[src/rtl/pipe_pkg.sv]
// -----------------------------------------------------------------------------
// pipe_pkg
// Shared definitions for pipeline stage registers and the stage-level monitors
// that observe them.
//   occ_t : occupancy encoding reported on pipe_stage_reg.occ_o
//           OCC_EMPTY (0) / OCC_ONE (1, main valid) / OCC_FULL (2, main + skid)
// -----------------------------------------------------------------------------
package pipe_pkg;

    typedef enum logic [1:0] {
        OCC_EMPTY = 2'd0,
        OCC_ONE   = 2'd1,
        OCC_FULL  = 2'd2
    } occ_t;

endpackage

[src/rtl/pipe_stage_reg.sv]
// -----------------------------------------------------------------------------
// pipe_stage_reg
// Valid/ready pipeline stage register carrying one packed DATA_W payload.
// With SKID_EN=1 a second (skid) entry absorbs the one payload that slips in
// while the registered in_ready_o is still catching up with a downstream
// stall. With SKID_EN=0 it is a single entry with a combinational in_ready_o.
//
// Ports
//   clk          : clock, rising edge
//   reset_n      : asynchronous active-low reset
//   flush_i      : synchronous clear; drops held payloads and same-cycle handshakes
//   in_valid_i   : upstream payload present
//   in_ready_o   : stage can accept a payload
//   in_data_i    : upstream payload
//   out_valid_o  : main entry holds a payload
//   out_ready_i  : downstream accepts the payload
//   out_data_o   : main entry payload (keeps last value after draining)
//   occ_o        : occupancy 0..2
// -----------------------------------------------------------------------------
module pipe_stage_reg #(
    parameter int DATA_W  = 128,
    parameter int SKID_EN = 1
) (
    input  logic              clk,
    input  logic              reset_n,
    input  logic              flush_i,
    input  logic              in_valid_i,
    output logic              in_ready_o,
    input  logic [DATA_W-1:0] in_data_i,
    output logic              out_valid_o,
    input  logic              out_ready_i,
    output logic [DATA_W-1:0] out_data_o,
    output logic [1:0]        occ_o
);
    import pipe_pkg::*;

    occ_t              occ_q, occ_d;
    logic [DATA_W-1:0] main_q, main_d;
    logic [DATA_W-1:0] skid_q;
    logic              in_fire;
    logic              out_fire;

    assign out_valid_o = (occ_q != OCC_EMPTY);
    assign out_data_o  = main_q;
    assign occ_o       = occ_q;

    assign in_fire  = in_valid_i & in_ready_o;
    assign out_fire = out_valid_o & out_ready_i;

    // Occupancy and main entry. Flush overrides any handshake in the same cycle.
    always_comb begin
        occ_d  = occ_q;
        main_d = main_q;
        if (flush_i) begin
            occ_d  = OCC_EMPTY;
            main_d = '0;
        end else begin
            case (occ_q)
                OCC_EMPTY: begin
                    if (in_fire) begin
                        occ_d  = OCC_ONE;
                        main_d = in_data_i;
                    end
                end
                OCC_ONE: begin
                    if (in_fire && out_fire) begin
                        main_d = in_data_i;
                    end else if (in_fire) begin
                        // only reachable with a skid entry; without one,
                        // in_ready_o implies out_ready_i while main is valid
                        occ_d = OCC_FULL;
                    end else if (out_fire) begin
                        occ_d = OCC_EMPTY;
                    end
                end
                OCC_FULL: begin
                    if (out_fire) begin
                        occ_d  = OCC_ONE;
                        main_d = skid_q;
                    end
                end
                default: occ_d = OCC_EMPTY;
            endcase
        end
    end

    always_ff @(posedge clk or negedge reset_n) begin
        if (!reset_n) begin
            occ_q  <= OCC_EMPTY;
            main_q <= '0;
        end else begin
            occ_q  <= occ_d;
            main_q <= main_d;
        end
    end

    generate
        if (SKID_EN != 0) begin : g_skid
            logic [DATA_W-1:0] skid_d;
            logic              rdy_d, rdy_q;

            // Skid only loads when main is busy and not draining this cycle.
            // in_ready_o is a flop, so it lags a downstream stall by one cycle.
            always_comb begin
                skid_d = skid_q;
                if (flush_i) begin
                    skid_d = '0;
                end else if (occ_q == OCC_ONE && in_fire && !out_fire) begin
                    skid_d = in_data_i;
                end
                rdy_d = (occ_d != OCC_FULL);
            end

            always_ff @(posedge clk or negedge reset_n) begin
                if (!reset_n) begin
                    skid_q <= '0;
                    rdy_q  <= 1'b1;
                end else begin
                    skid_q <= skid_d;
                    rdy_q  <= rdy_d;
                end
            end

            assign in_ready_o = rdy_q;
        end else begin : g_noskid
            assign skid_q     = '0;
            assign in_ready_o = !out_valid_o || out_ready_i;
        end
    endgenerate

endmodule

[config.mk]
export PLATFORM = ihp-sg13g2
export DESIGN_NAME = pipe_stage_reg
export DESIGN_NICKNAME = d
export VERILOG_FILES = /design/src/rtl/pipe_pkg.sv /design/src/rtl/pipe_stage_reg.sv
export SDC_FILE = /design/constraint.sdc
export NUM_CORES = 1
export LEC_CHECK = 0
export ABC_AREA = 1
export ABC_CLOCK_PERIOD_IN_PS = 1500
export BUFFER_PORTS_ARGS = -buffer_cell sg13g2_buf_2
export CAP_MARGIN = 5
export CORE_UTILIZATION = 35
export DETAILED_ROUTE_END_ITERATION = 16
export GPL_TIMING_DRIVEN = 1
export PLACE_DENSITY = 0.54
export SYNTH_ARGS = -nofsm -noshare
export SYNTH_HDL_FRONTEND = slang
export SYNTH_SLANG_ARGS = --single-unit
[constraint.sdc]
create_clock -name clk -period 1.5 [get_ports clk]
set_input_delay 0.075 -clock clk [delete_from_list [all_inputs] [get_ports clk]]
set_output_delay 0.075 -clock clk [all_outputs]
set_load 0.05 [all_outputs]
# After elaboration in Yosys (flattened, before gate mapping)

Cells that the tools add are included.

Multiplexer cells: 14
Reduce and logical (&&, ||, !) cells: 9
Bitwise logic cells: 2
Eq/ne operators: 6

Operators by type and width:

| operator           | count |
|---|---|
| $mux 128           | 6 |
| $pmux 128 s3       | 1 |
| $mux 2             | 6 |
| $ne 3x3->1 const B | 3 |
| $pmux 2 s3         | 1 |
| $reduce_and 4->1   | 1 |
| $reduce_bool 2->1  | 2 |
| $reduce_bool 4->1  | 1 |
| $logic_and 1x1->1  | 3 |
| $and 1x1->1        | 2 |
| $eq 2x1->1 const B | 1 |
| $eq 2x2->1 const B | 1 |
| $logic_not 2->1    | 1 |
| $ne 2x2->1 const B | 1 |
| $logic_not 1->1    | 1 |

Output and inout port bits: 132
Register bits: 259
Logic and storage cells: 35
Input bits: 133

# Depth between registers and ports, before layout

Gate-level depths: netlist (run 1).

Word-level depth: 8
Gate-level depth with buffers: 9
Depth with buffers taken out: 7

# Worst setup path before layout (run 1)

Ideal clock, no wire load.

Path type: register -> register
Start: register occ_q[1], in the netlist occ_o[1]
End: register main_q[0], in the netlist out_data_o[0]
Setup slack: 284 ps
Arrival: 1096 ps
Stages on the path, launching flop included: 10
Buffers on the path: 3
Clock period less this slack: 1216 ps
Cells stage by stage: dfrbpq_1 > buf_4 > inv_1 > nand2_2 > nand2_1 > nand2_2 > buf_8 > buf_8 > nand3_1 > nand2_1

Cells in the longest elaborated chain, start to end: 5
Elaborated cells on any way between the ends: 13
Those cells by class: 5 x eq/ne; 2 x mux; 1 x bitwise; 5 x reduce/logical

RTL lines:

| item                           | RTL line             | source |
|---|---|---|
| from (decl)                    | pipe_stage_reg.sv:37 | `occ_t occ_q, occ_d;` |
| from (signal assigned)         | pipe_stage_reg.sv:89 | `occ_q <= OCC_EMPTY;` |
| from (signal assigned)         | pipe_stage_reg.sv:92 | `occ_q <= occ_d;` |
| $reduce_bool 2->1 (*)          | pipe_stage_reg.sv:43 | `assign out_valid_o = (occ_q != OCC_EMPTY);` |
| via out_valid_o                | pipe_stage_reg.sv:30 | `output logic out_valid_o,` |
| $and 1x1->1 (*)                | pipe_stage_reg.sv:48 | `assign out_fire = out_valid_o & out_ready_i;` |
| $logic_and 1x1->1              | pipe_stage_reg.sv:66 | `if (in_fire && out_fire) begin` |
| $ne 3x3->1 (no line)           | -                    |  |
| $reduce_and 4->1 (no line) (*) | -                    |  |
| to (signal assigned)           | pipe_stage_reg.sv:93 | `main_q <= main_d;` |
| to (decl)                      | pipe_stage_reg.sv:38 | `logic [DATA_W-1:0] main_q, main_d;` |

The timed path passes the listed nets; every way through them passes the cells marked *.
A chain may end at the register's enable or synchronous reset.

# Final worst setup path (run 1)

Start: register occ_q[0], in the netlist occ_o[0]
End: register main_q[32], in the netlist out_data_o[32]

Cells in the longest elaborated chain, start to end: 5
Elaborated cells on any way between the ends: 13
Those cells by class: 5 x eq/ne; 2 x mux; 1 x bitwise; 5 x reduce/logical

RTL lines:

| item                       | RTL line |
|---|---|
| $reduce_bool 2->1          | pipe_stage_reg.sv:43 |
| $and 1x1->1                | pipe_stage_reg.sv:48 |
| $logic_and 1x1->1          | pipe_stage_reg.sv:66 |
| $ne 3x3->1 (no line)       | - |
| $reduce_and 4->1 (no line) | - |

Parallel ways exist; a longest one is shown, timed or not.

==> run_summary.xml, run 1 <==
<?xml version="1.0" encoding="UTF-8"?>
<metrics>
  <group name="status">
    <metric name="status" unit="">completed</metric>
  </group>
  <group name="global_routing">
    <metric name="top_usage_layer" unit="">Metal2</metric>
    <metric name="grt.metal3_usage" unit="%">14.9</metric>
    <metric name="grt_use_metal2" unit="%">20.7</metric>
    <metric name="pin_count_of_the_biggest_net_entering_global_routing" unit="">9</metric>
    <metric name="antenna_found_initial" unit="">0</metric>
    <metric name="number_of_global_route_vias_before_repair" unit="">13318</metric>
    <metric name="grt_util_all_layers" unit="%">8.77</metric>
    <metric name="wire_length_of_the_first_global_routing_pass" unit="mm">92.3</metric>
    <metric name="global_route.overflow_total" unit="">0</metric>
    <metric name="global_route.usage.metal4" unit="%">0</metric>
  </group>
  <group name="timing">
    <metric name="fanout_violations" unit="">0</metric>
    <metric name="rsz0062_at_grt" unit="">false</metric>
    <metric name="finalSetupViolations" unit="">0</metric>
    <metric name="max-slew-margin-rel" unit="%">89.7</metric>
    <metric name="final-hold-violation-count" unit="">0</metric>
    <metric name="tightestPinTransition" unit="ns">0.257</metric>
    <metric name="final_period_minus_worst_setup_slack" unit="ns">1.30</metric>
    <metric name="post-route-period-util" unit="%">86.8</metric>
    <metric name="postLayoutSetupSlackWorst" unit="ns">0.199</metric>
    <metric name="achievable-frequency" unit="MHz">768</metric>
    <metric name="setup_tns" unit="ns">0</metric>
    <metric name="hold_slack" unit="ns">0.0974</metric>
    <metric name="fin_skew" unit="ns">0.00861</metric>
    <metric name="timing_max_transition_violations_final" unit="">0</metric>
  </group>
  <group name="critical_path">
    <metric name="setup.worst_path.class" unit="">reg -&gt; reg</metric>
    <metric name="worst_setup_path_start_kind" unit="">flip-flop</metric>
    <metric name="worst_path_fanout_max" unit="">8</metric>
    <metric name="arrival" unit="ns">1.49</metric>
    <metric name="cp-end-kind" unit="">flip-flop</metric>
    <metric name="worst-endpoint-required" unit="ns">1.68</metric>
  </group>
  <group name="synthesis">
    <metric name="yosys.area_share.simple" unit="%">39.5</metric>
    <metric name="synth_compound_gate_area_share" unit="%">0.0987</metric>
    <metric name="synthTopCellsByCount" unit="">nand2_1, nand3_1, dfrbpq_1, buf_2, buf_1</metric>
    <metric name="synth_seq_area_share" unit="%">53.1</metric>
    <metric name="cell_types_with_the_largest_area_share_after_synthesis" unit="">dfrbpq_1, nand2_1, nand3_1, buf_8, buf_2</metric>
    <metric name="post-synth-top-count-cell" unit="">nand2_1</metric>
    <metric name="syn_nets" unit="">1713</metric>
    <metric name="largest_family_of_logic_cells_by_synthesized_area" unit="">simple AND/OR/NAND/NOR gates</metric>
    <metric name="synth_top_area_cell" unit="">dfrbpq_1</metric>
    <metric name="synthFlopType" unit="">dfrbpq_1</metric>
    <metric name="post_synth_xor_area_fraction" unit="%">0</metric>
    <metric name="synth_area_per_cell" unit="sq um">15.1</metric>
    <metric name="synth_mux_area_share" unit="%">0</metric>
    <metric name="ys_ff_latch" unit="">259</metric>
    <metric name="syn-cell-area" unit="sq um">23900</metric>
    <metric name="netlist.area_leader.share" unit="%">53.1</metric>
    <metric name="ys_types" unit="">16</metric>
    <metric name="synth.yosys.warnings" unit="">1</metric>
    <metric name="synthCells" unit="">1580</metric>
  </group>
  <group name="final_layout">
    <metric name="area_growth" unit="%">31.3</metric>
    <metric name="finish.cell_count_without_fillers" unit="">2185</metric>
    <metric name="drive_above_1_share" unit="%">17.3</metric>
    <metric name="fin_area" unit="sq um">31400</metric>
    <metric name="final_net_count" unit="">2312</metric>
    <metric name="area.sequential" unit="sq um">12700</metric>
    <metric name="num_antenna_cells" unit="">0</metric>
    <metric name="finish.utilization" unit="%">46.8</metric>
    <metric name="final.fill_count" unit="">4069</metric>
    <metric name="area_taken_by_multi_input_logic_gates" unit="sq um">9460</metric>
  </group>
  <group name="routing">
    <metric name="final_antenna_net_count" unit="">0</metric>
    <metric name="drt-total-wl" unit="mm">60.2</metric>
    <metric name="via_per_inst" unit="">5.70</metric>
    <metric name="drc" unit="">0</metric>
    <metric name="wire_per_inst" unit="microns">27.6</metric>
    <metric name="initial_drt_markers" unit="">611</metric>
    <metric name="route.vias.total" unit="">12459</metric>
    <metric name="drt_pass1_iterations" unit="">4</metric>
  </group>
  <group name="placement">
    <metric name="hpwl" unit="mm">46.7</metric>
    <metric name="dp_worst_setup_slack" unit="ns">0.0976</metric>
    <metric name="port_buffers" unit="">264</metric>
    <metric name="postPlaceCellArea" unit="sq um">27200</metric>
    <metric name="placed_cells_incl_taps" unit="">2006</metric>
    <metric name="routabilityCongestion" unit="">0.529</metric>
  </group>
  <group name="clocking">
    <metric name="cts.reportedPaths.clkPinSlew" unit="ns">0.03</metric>
    <metric name="cts_sinks" unit="">259</metric>
    <metric name="cts-buffers-inserted" unit="">42</metric>
    <metric name="clkLatencyLatePin" unit="ns">0.31</metric>
    <metric name="clockRootBuffer" unit="">buf_8</metric>
    <metric name="cts_max_level" unit="">3</metric>
    <metric name="clockBufferDepth" unit="">3</metric>
    <metric name="cts_setup_buffers" unit="">0</metric>
    <metric name="clock_tree_from_tritoncts" unit="">done</metric>
  </group>
  <group name="floorplanning">
    <metric name="fp.dieArea" unit="sq um">87800</metric>
    <metric name="core_area" unit="sq um">67000</metric>
    <metric name="ios" unit="">265</metric>
    <metric name="well_tap_count" unit="">0</metric>
    <metric name="placementRows" unit="">68</metric>
    <metric name="die_width" unit="microns">296</metric>
    <metric name="floorplan.initialDensity" unit="%">35.7</metric>
    <metric name="die_height" unit="microns">296</metric>
  </group>
  <group name="pwr">
    <metric name="peakVddDrop" unit="mV">17.3</metric>
    <metric name="cellPowerDensity" unit="nW/um^2">589</metric>
    <metric name="total_power" unit="mW">18.5</metric>
    <metric name="leakage" unit="nW">2410</metric>
  </group>
  <group name="run">
    <metric name="max_cap_viol" unit="">0</metric>
  </group>
  <group name="hold_path">
    <metric name="min_path_type" unit="">in -&gt; reg</metric>
  </group>
</metrics>
where the power goes:
group | switching [mW] | internal, mW
clock network | 2.20 | 4.39
logic | 1.24 | 0.738
registers | 0.127 | 9.77
total | 3.57 | 14.9
layout by cell type (no fill, tap or decap):
cell and n:
buf_2 299, dlygate4sd3_1 129, nor2_1 4, buf_1 249
nor2b_1 2, nor4_2 1, nand2_1 643, inv_1 7
buf_4 6, a21oi_1 1, buf_16 41, nand3_1 513
a21oi_2 1, nand4_1 1, buf_8 25, nand2_2 3
dfrbpq_1 259, inv_2 1
critical path: stages (launching register included):
cell,delay [ns]
dfrbpq_1,0.20
inv_1,0.10
nand2_2,0.09
inv_2,0.11
buf_2,0.16
buf_2,0.13
buf_2,0.14
nand2_1,0.06
nand2_1,0.04
nand3_1,0.10
nand2_1,0.05
worst paths after layout:
kind                                  start        endpoint  slack, ns  cells after the start
worst max-delay path               occ_o[0]  out_data_o[32]       0.20                     10
worst min-delay path            out_ready_i        occ_o[0]        0.1                      4
worst max register to register     occ_o[0]  out_data_o[32]       0.20                     10
worst min register to register  skid_q[102]     skid_q[102]       0.29                      2
max in group asynchronous           reset_n  out_data_o[87]       0.85                      4
min in group asynchronous           reset_n      in_ready_o       0.14                      2
flip-flops by register name, indices dropped and copies added (netlist names):
signal and cells:
out_data_o 128, skid_q 128, in_ready_o 1, occ_o 2
logic make-up after synthesis:
| kind of cell | count (synthesis) |
|---|---|
| flip-flops | 259 |
| AND/OR/NAND/NOR | 1167 |
| AO/OA/AOI/OAI | 2 |
| buffers and inverters | 152 |
layout make-up:
cell class,instances,area share (%)
Multi-Input combinational cell,1169,30.2
Timing Repair Buffer,699,22.6
Clock buffer,50,6.61
Sequential cell,259,40.5
Inverter,8,0.145
repair_timing:
action | 4_1_cts | 5_1_grt
resized for setup | 0 | 1
endpoints found under the hold margin | 132 | 0
hold buffers | 129 | 0
endpoints found under the setup margin | 0 | 7
metal layers:
layer	up-vias	routed length, microns
Metal1	6622	-
Metal2	5715	31200
Metal3	122	28300
Metal4	0	663
Metal5	-	0
(Power assumes the default switching activity.)
==> run 2, diff against run 1 <==
--- a/config.mk
+++ b/config.mk
@@ -6,13 +6,14 @@
 export NUM_CORES = 1
 export LEC_CHECK = 0
 export ABC_AREA = 1
-export ABC_CLOCK_PERIOD_IN_PS = 1500
+export ABC_CLOCK_PERIOD_IN_PS = 1150
 export BUFFER_PORTS_ARGS = -buffer_cell sg13g2_buf_2
 export CAP_MARGIN = 5
-export CORE_UTILIZATION = 35
+export CORE_UTILIZATION = 36
 export DETAILED_ROUTE_END_ITERATION = 16
 export GPL_TIMING_DRIVEN = 1
-export PLACE_DENSITY = 0.54
+export PLACE_DENSITY = 0.57
+export RECOVER_POWER = 50
 export SYNTH_ARGS = -nofsm -noshare
 export SYNTH_HDL_FRONTEND = slang
 export SYNTH_SLANG_ARGS = --single-unit
==> constraint.sdc (replaced) <==
create_clock -name clk -period 1.15 [get_ports clk]
set_input_delay 0.0575 -clock clk [delete_from_list [all_inputs] [get_ports clk]]
set_output_delay 0.0575 -clock clk [all_outputs]
set_load 0.05 [all_outputs]
==> run 2 against run 1 <==
Die area shrank 2.4%. Fmax up 20%. Hold slack got worse by 0.036 ns. Sequential cell count did not move. Combinational power increased by 41%. Critical path depth is the same. Via count grew 1.9%. Non-clock buffer count is 22 higher. Worst setup slack worse by 0.13 ns. Critical path type unchanged.
==> run_summary.xml, run 2 (synthesis results as in run 1) <==
<?xml version="1.0" encoding="UTF-8"?>
<metrics>
  <group name="status">
    <metric name="status" unit="">completed</metric>
  </group>
  <group name="critical_path">
    <metric name="worst-endpoint-required" unit="ns">1.34</metric>
    <metric name="worst_path_dominant_cell_family" unit="">buffers and inverters</metric>
    <metric name="worstPathCellList" unit="">inv_4, nand2_2, buf_8, buf_8, buf_4, buf_1, nand2_1, nand2_1, nand3_1, nand2_1</metric>
    <metric name="cp.buffers_inverters" unit="">5</metric>
    <metric name="cp-end-kind" unit="">flip-flop</metric>
    <metric name="cpMostUsedCell" unit="">nand2_1</metric>
    <metric name="arrival" unit="ns">1.27</metric>
    <metric name="critical_path.slowest_cell" unit="">dfrbpq_2</metric>
    <metric name="crit_path_max_incr_delay" unit="ns">0.22</metric>
    <metric name="ff2ff_setup_slack" unit="ns">0.07</metric>
    <metric name="worst_path_fanout_max" unit="">8</metric>
    <metric name="setup.worst_path.class" unit="">reg -&gt; reg</metric>
    <metric name="worst_setup_path_start_kind" unit="">flip-flop</metric>
  </group>
  <group name="timing">
    <metric name="fin_skew" unit="ns">0.00648</metric>
    <metric name="final_period_minus_worst_setup_slack" unit="ns">1.08</metric>
    <metric name="max-slew-margin-rel" unit="%">89.0</metric>
    <metric name="fanout_violations" unit="">0</metric>
    <metric name="post-route-period-util" unit="%">94.2</metric>
    <metric name="hold_slack" unit="ns">0.0610</metric>
    <metric name="tightestPinTransition" unit="ns">0.277</metric>
    <metric name="finalSetupViolations" unit="">0</metric>
    <metric name="final-hold-violation-count" unit="">0</metric>
    <metric name="timing_max_transition_violations_final" unit="">0</metric>
    <metric name="achievable-frequency" unit="MHz">923</metric>
    <metric name="postLayoutSetupSlackWorst" unit="ns">0.0667</metric>
  </group>
  <group name="routing">
    <metric name="drc" unit="">0</metric>
    <metric name="drt-total-wl" unit="mm">61.8</metric>
    <metric name="wire_per_inst" unit="microns">28.0</metric>
    <metric name="route.vias.total" unit="">12696</metric>
    <metric name="final_antenna_net_count" unit="">0</metric>
    <metric name="drt_pass1_iterations" unit="">4</metric>
    <metric name="via_per_inst" unit="">5.75</metric>
    <metric name="initial_drt_markers" unit="">588</metric>
  </group>
  <group name="floorplanning">
    <metric name="well_tap_count" unit="">0</metric>
    <metric name="core_area" unit="sq um">65200</metric>
    <metric name="ios" unit="">265</metric>
    <metric name="die_height" unit="microns">293</metric>
    <metric name="fp.dieArea" unit="sq um">85600</metric>
    <metric name="floorplan.initialDensity" unit="%">36.7</metric>
    <metric name="placementRows" unit="">67</metric>
    <metric name="die_width" unit="microns">293</metric>
  </group>
  <group name="global_routing">
    <metric name="wire_length_of_the_first_global_routing_pass" unit="mm">93.8</metric>
    <metric name="antenna_found_initial" unit="">0</metric>
    <metric name="pin_count_of_the_biggest_net_entering_global_routing" unit="">9</metric>
    <metric name="number_of_global_route_vias_before_repair" unit="">13246</metric>
    <metric name="global_route.overflow_total" unit="">0</metric>
    <metric name="grt_util_all_layers" unit="%">9.27</metric>
  </group>
  <group name="pwr">
    <metric name="leakage" unit="nW">2270</metric>
    <metric name="peakVddDrop" unit="mV">34.4</metric>
    <metric name="cellPowerDensity" unit="nW/um^2">753</metric>
  </group>
  <group name="placement">
    <metric name="routabilityCongestion" unit="">0.521</metric>
    <metric name="dp_worst_setup_slack" unit="ns">-0.125</metric>
    <metric name="port_buffers" unit="">264</metric>
    <metric name="hpwl" unit="mm">47.4</metric>
    <metric name="postPlaceCellArea" unit="sq um">28100</metric>
  </group>
  <group name="clocking">
    <metric name="clkLatencyLatePin" unit="ns">0.31</metric>
    <metric name="cts_sinks" unit="">259</metric>
    <metric name="cts_max_level" unit="">3</metric>
    <metric name="clock_tree_from_tritoncts" unit="">done</metric>
    <metric name="clockBufferDepth" unit="">3</metric>
    <metric name="clockRootBuffer" unit="">buf_8</metric>
    <metric name="cts-buffers-inserted" unit="">42</metric>
    <metric name="cts.reportedPaths.clkPinSlew" unit="ns">0.03</metric>
  </group>
  <group name="hold_path">
    <metric name="min_path_type" unit="">in -&gt; reg</metric>
  </group>
  <group name="final_layout">
    <metric name="leading_cell_types_in_the_layout_fill_and_taps_excluded" unit="">nand2_1, nand3_1, buf_2</metric>
    <metric name="final_net_count" unit="">2334</metric>
    <metric name="finish.utilization" unit="%">49.7</metric>
    <metric name="num_antenna_cells" unit="">0</metric>
    <metric name="drive_above_1_share" unit="%">18.3</metric>
    <metric name="final_common_cell" unit="">nand2_1</metric>
    <metric name="fin_area" unit="sq um">32400</metric>
    <metric name="area_growth" unit="%">35.5</metric>
  </group>
  <group name="run">
    <metric name="max_cap_viol" unit="">0</metric>
  </group>
</metrics>
run 2: worst paths after layout:
| kind | start | endpoint | cells past startpoint |
|---|---|---|---|
| worst max-delay path | occ_o[0] | out_data_o[121] | 10 |
| worst min-delay path | out_ready_i | occ_o[0] | 4 |
| worst max register to register | occ_o[0] | out_data_o[121] | 10 |
| worst min register to register | skid_q[60] | skid_q[60] | 2 |
| max in group asynchronous | reset_n | skid_q[8] | 4 |
| min in group asynchronous | reset_n | skid_q[76] | 1 |
run 2: power by group:
part,internal [mW],switching [mW]
clock,5.73,2.94
combinational,1.11,1.67
sequential,12.7,0.157
total,19.6,4.76
run 2: per-layer routing:
layer | global-route usage, % | vias up | routed length (microns)
Metal2 | 22.7 | 5834 | 33300
Metal4 | 0 | 0 | 948
Metal1 | - | 6692 | -
Metal5 | 0 | - | 0
Metal3 | 15.1 | 170 | 27500
run 2: cell type report:
cell class,instances,area (sq um)
multi-input combinational,1169,9480
timing repair buffer,721,8060
inverter,8,63.5
fill,3862,32800
clock buffer,50,2070
sequential,259,12700
run 2: what timing repair did:
item,4_1_cts,5_1_grt
setup buffers,4,7
hold buffers,129,0
gates resized for setup,11,53
endpoints found under the setup margin,67,172
pin swaps,2,13
endpoints found under the hold margin,183,0
run 2: metrics by stage:
step	TNS, ns	cells	power [mW]
after global routing	-0.0875	2207	25.1
after floorplan	0	1580	14.4
after detailed placement	-2.13	2018	15.5
after global placement	-0.00158	2016	15.5
final	0	2207	24.4
after CTS	0	2201	24.5
run 2: worst min-delay path, stage by stage:
cell	delay, ns
buf_2	0.07
nand2_2	0.08
nand3_1	0.06
a21oi_1	0.06
==> run 3, diff against run 2 <==
--- a/config.mk
+++ b/config.mk
@@ -9,7 +9,9 @@
 export ABC_CLOCK_PERIOD_IN_PS = 1150
 export BUFFER_PORTS_ARGS = -buffer_cell sg13g2_buf_2
 export CAP_MARGIN = 5
+export CORE_MARGIN = 24
 export CORE_UTILIZATION = 36
+export CTS_CLUSTER_SIZE = 4
 export DETAILED_ROUTE_END_ITERATION = 16
 export GPL_TIMING_DRIVEN = 1
 export PLACE_DENSITY = 0.57
==> run 3 against run 2 <==
The run now ends with max-fanout violations unresolved. Total power is 31% higher. Sequential cell count stayed put. Sequential share of layout area is 2.2 points lower. Worst setup slack worse by 0.0086 ns. Clock-buffer cell count is 53 higher. Utilization is 2.9 points higher. Largest power group is now the clock network.
==> run_summary.xml, run 3 (synthesis results as in run 1) <==
<?xml version="1.0" encoding="UTF-8"?>
<metrics>
  <group name="floorplanning">
    <metric name="well_tap_count" unit="">0</metric>
    <metric name="core_area" unit="sq um">65200</metric>
    <metric name="die_width" unit="microns">306</metric>
    <metric name="placementRows" unit="">67</metric>
    <metric name="die_height" unit="microns">306</metric>
    <metric name="ios" unit="">265</metric>
    <metric name="fp.dieArea" unit="sq um">93400</metric>
    <metric name="floorplan.initialDensity" unit="%">36.7</metric>
  </group>
  <group name="final_layout">
    <metric name="area_growth" unit="%">43.5</metric>
    <metric name="finish.utilization" unit="%">52.6</metric>
    <metric name="final_common_cell" unit="">nand2_1</metric>
    <metric name="final_net_count" unit="">2353</metric>
    <metric name="final.fill_count" unit="">3674</metric>
    <metric name="leading_cell_types_in_the_layout_fill_and_taps_excluded" unit="">nand2_1, nand3_1, buf_2</metric>
    <metric name="num_antenna_cells" unit="">0</metric>
    <metric name="drive_above_1_share" unit="%">20.0</metric>
  </group>
  <group name="global_routing">
    <metric name="grt_util_all_layers" unit="%">8.71</metric>
    <metric name="wire_length_of_the_first_global_routing_pass" unit="mm">94.9</metric>
    <metric name="pin_count_of_the_biggest_net_entering_global_routing" unit="">17</metric>
    <metric name="antenna_found_initial" unit="">0</metric>
    <metric name="global_route.overflow_total" unit="">0</metric>
    <metric name="number_of_global_route_vias_before_repair" unit="">13414</metric>
  </group>
  <group name="hold_path">
    <metric name="worstHoldEndpoint" unit="">occ_o[0]</metric>
    <metric name="worst_hold_path.num_cells" unit="">6</metric>
    <metric name="worstHoldStart" unit="">in_valid_i</metric>
    <metric name="min_path_type" unit="">in -&gt; reg</metric>
  </group>
  <group name="pwr">
    <metric name="power.combinational.fraction" unit="%">8.4</metric>
    <metric name="peakVddDrop" unit="mV">57.6</metric>
    <metric name="netSwitchingFraction" unit="%">18.7</metric>
    <metric name="cellPowerDensity" unit="nW/um^2">932</metric>
    <metric name="p_switching" unit="mW">5.96</metric>
    <metric name="power.sequential.fraction" unit="%">40.4</metric>
    <metric name="cell_internal_pwr" unit="mW">26.0</metric>
    <metric name="leakage" unit="nW">2210</metric>
    <metric name="power_frac_clock" unit="%">51.1</metric>
  </group>
  <group name="clocking">
    <metric name="clockBufferDepth" unit="">3</metric>
    <metric name="cts.reportedPaths.clkPinSlew" unit="ns">0.02</metric>
    <metric name="cts_sinks" unit="">259</metric>
    <metric name="clkLatencyLatePin" unit="ns">0.40</metric>
    <metric name="cts_max_level" unit="">4</metric>
    <metric name="clock_tree_from_tritoncts" unit="">done</metric>
    <metric name="cts-buffers-inserted" unit="">82</metric>
    <metric name="clockRootBuffer" unit="">buf_8</metric>
  </group>
  <group name="critical_path">
    <metric name="worst_path_dominant_cell_family" unit="">buffers and inverters</metric>
    <metric name="setup.worst_path.class" unit="">reg -&gt; reg</metric>
    <metric name="critical_path.slowest_cell" unit="">dfrbpq_2</metric>
    <metric name="crit-reg2reg-launch" unit="">occ_o[1]</metric>
    <metric name="arrival" unit="ns">1.37</metric>
    <metric name="cp-end-kind" unit="">flip-flop</metric>
    <metric name="ff2ff_setup_slack" unit="ns">0.06</metric>
    <metric name="crit_path_max_incr_delay" unit="ns">0.22</metric>
    <metric name="worst_setup_path_start_kind" unit="">flip-flop</metric>
    <metric name="worst_path_fanout_max" unit="">8</metric>
    <metric name="r2r_end" unit="">out_data_o[46]</metric>
    <metric name="reg2regPathDepth" unit="">7</metric>
    <metric name="worstPathCellList" unit="">inv_2, nand2_2, a21oi_2, buf_4, buf_2, nand3_1, nand2_1</metric>
    <metric name="cp.buffers_inverters" unit="">3</metric>
    <metric name="worst-endpoint-required" unit="ns">1.43</metric>
  </group>
  <group name="routing">
    <metric name="initial_drt_markers" unit="">627</metric>
    <metric name="detail_route.wirelength.metal2" unit="mm">33.5</metric>
    <metric name="highest-signal-layer" unit="">Metal5</metric>
    <metric name="routed-wl-metal4" unit="mm">1.18</metric>
    <metric name="drt_pass1_iterations" unit="">5</metric>
    <metric name="route.vias.total" unit="">12728</metric>
    <metric name="wire_per_inst" unit="microns">28.0</metric>
    <metric name="routed-wl-metal3" unit="mm">28.1</metric>
    <metric name="final_antenna_net_count" unit="">0</metric>
    <metric name="drc" unit="">0</metric>
    <metric name="drt-total-wl" unit="mm">62.8</metric>
    <metric name="via_per_inst" unit="">5.68</metric>
  </group>
  <group name="timing">
    <metric name="hold_slack" unit="ns">0.0545</metric>
    <metric name="finalSetupViolations" unit="">0</metric>
    <metric name="fanout_violations" unit="">1</metric>
    <metric name="max-slew-margin-rel" unit="%">87.5</metric>
    <metric name="timing_max_transition_violations_final" unit="">0</metric>
    <metric name="post-route-period-util" unit="%">94.9</metric>
    <metric name="final_period_minus_worst_setup_slack" unit="ns">1.09</metric>
    <metric name="rsz0062_at_grt" unit="">true</metric>
    <metric name="achievable-frequency" unit="MHz">916</metric>
    <metric name="fin_skew" unit="ns">0.00687</metric>
    <metric name="postLayoutSetupSlackWorst" unit="ns">0.0581</metric>
    <metric name="final-hold-violation-count" unit="">0</metric>
    <metric name="tightestPinTransition" unit="ns">0.313</metric>
  </group>
  <group name="run">
    <metric name="max_cap_viol" unit="">0</metric>
  </group>
  <group name="placement">
    <metric name="dp_worst_setup_slack" unit="ns">-0.0920</metric>
    <metric name="routabilityCongestion" unit="">0.537</metric>
    <metric name="hpwl" unit="mm">48.2</metric>
    <metric name="port_buffers" unit="">264</metric>
  </group>
  <group name="status">
    <metric name="status" unit="">complete, but fails checks</metric>
    <metric name="failed_checks" unit="">max-fanout violations</metric>
  </group>
</metrics>
## run 3: repair_timing
action,4_1_cts,5_1_grt
resized for setup,2,34
setup endpoints to repair,106,158
pin swaps,1,3
hold buffers,130,0
setup buffers,2,2
endpoints found under the hold margin,257,0
## run 3: stage by stage
step | cell area, sq um | total power [mW] | instances | setup TNS, ns
global route | 34300 | 32.8 | 2240 | -0.0246
floorplan | 23900 | 14.4 | 1580 | 0
global placement | 27900 | 15.5 | 2000 | -1.75
detailed placement | 27900 | 15.5 | 2002 | -3.85
CTS | 34500 | 32.1 | 2238 | 0
finish | 34300 | 32.0 | 2240 | 0
## run 3: layer usage
metal | up-vias | global-route usage (%)
Metal1 | 6745 | -
Metal2 | 5797 | 21.4
Metal3 | 184 | 14.1
Metal4 | 2 | 0.0638
Metal5 | - | 0
## run 3: worst max-delay path by stage
stage | from | end | depth (start not counted)
final | occ_o[1] | out_data_o[46] | 7
after global routing | occ_o[1] | out_data_o[46] | 7
after CTS | occ_o[0] | skid_q[56] | 7
after detailed placement | in_ready_o | skid_q[11] | 7
after global placement | in_ready_o | skid_q[15] | 7
after floorplan | occ_o[1] | out_data_o[25] | 9
## run 3: cell type report
class	instances	area, sq um	share of cell area, %
clock buffers	103	4420	12.9
repair buffers	700	7630	22.3
multi-input cells	1169	9470	27.6
flip-flops and latches	259	12700	37.0
clock inverters	1	5.44	0.0159
inverters	8	56.2	0.164
## run 3: worst min-delay path: stages
cell and delay [ns]:
buf_2 0.05, inv_1 0.06, nor2_2 0.08, nor2_2 0.06, nand3_1 0.04, a21oi_1 0.07
## run 3: power groups by stage
stage	Clock (mW)	Combinational, mW	Sequential [mW]
finish	16.3	2.70	12.9
CTS	16.4	2.78	12.9
detailed placement	0	2.48	13.0
floorplan	0	0.867	13.5
global route	16.9	2.92	13.0
global placement	0	2.47	13.0
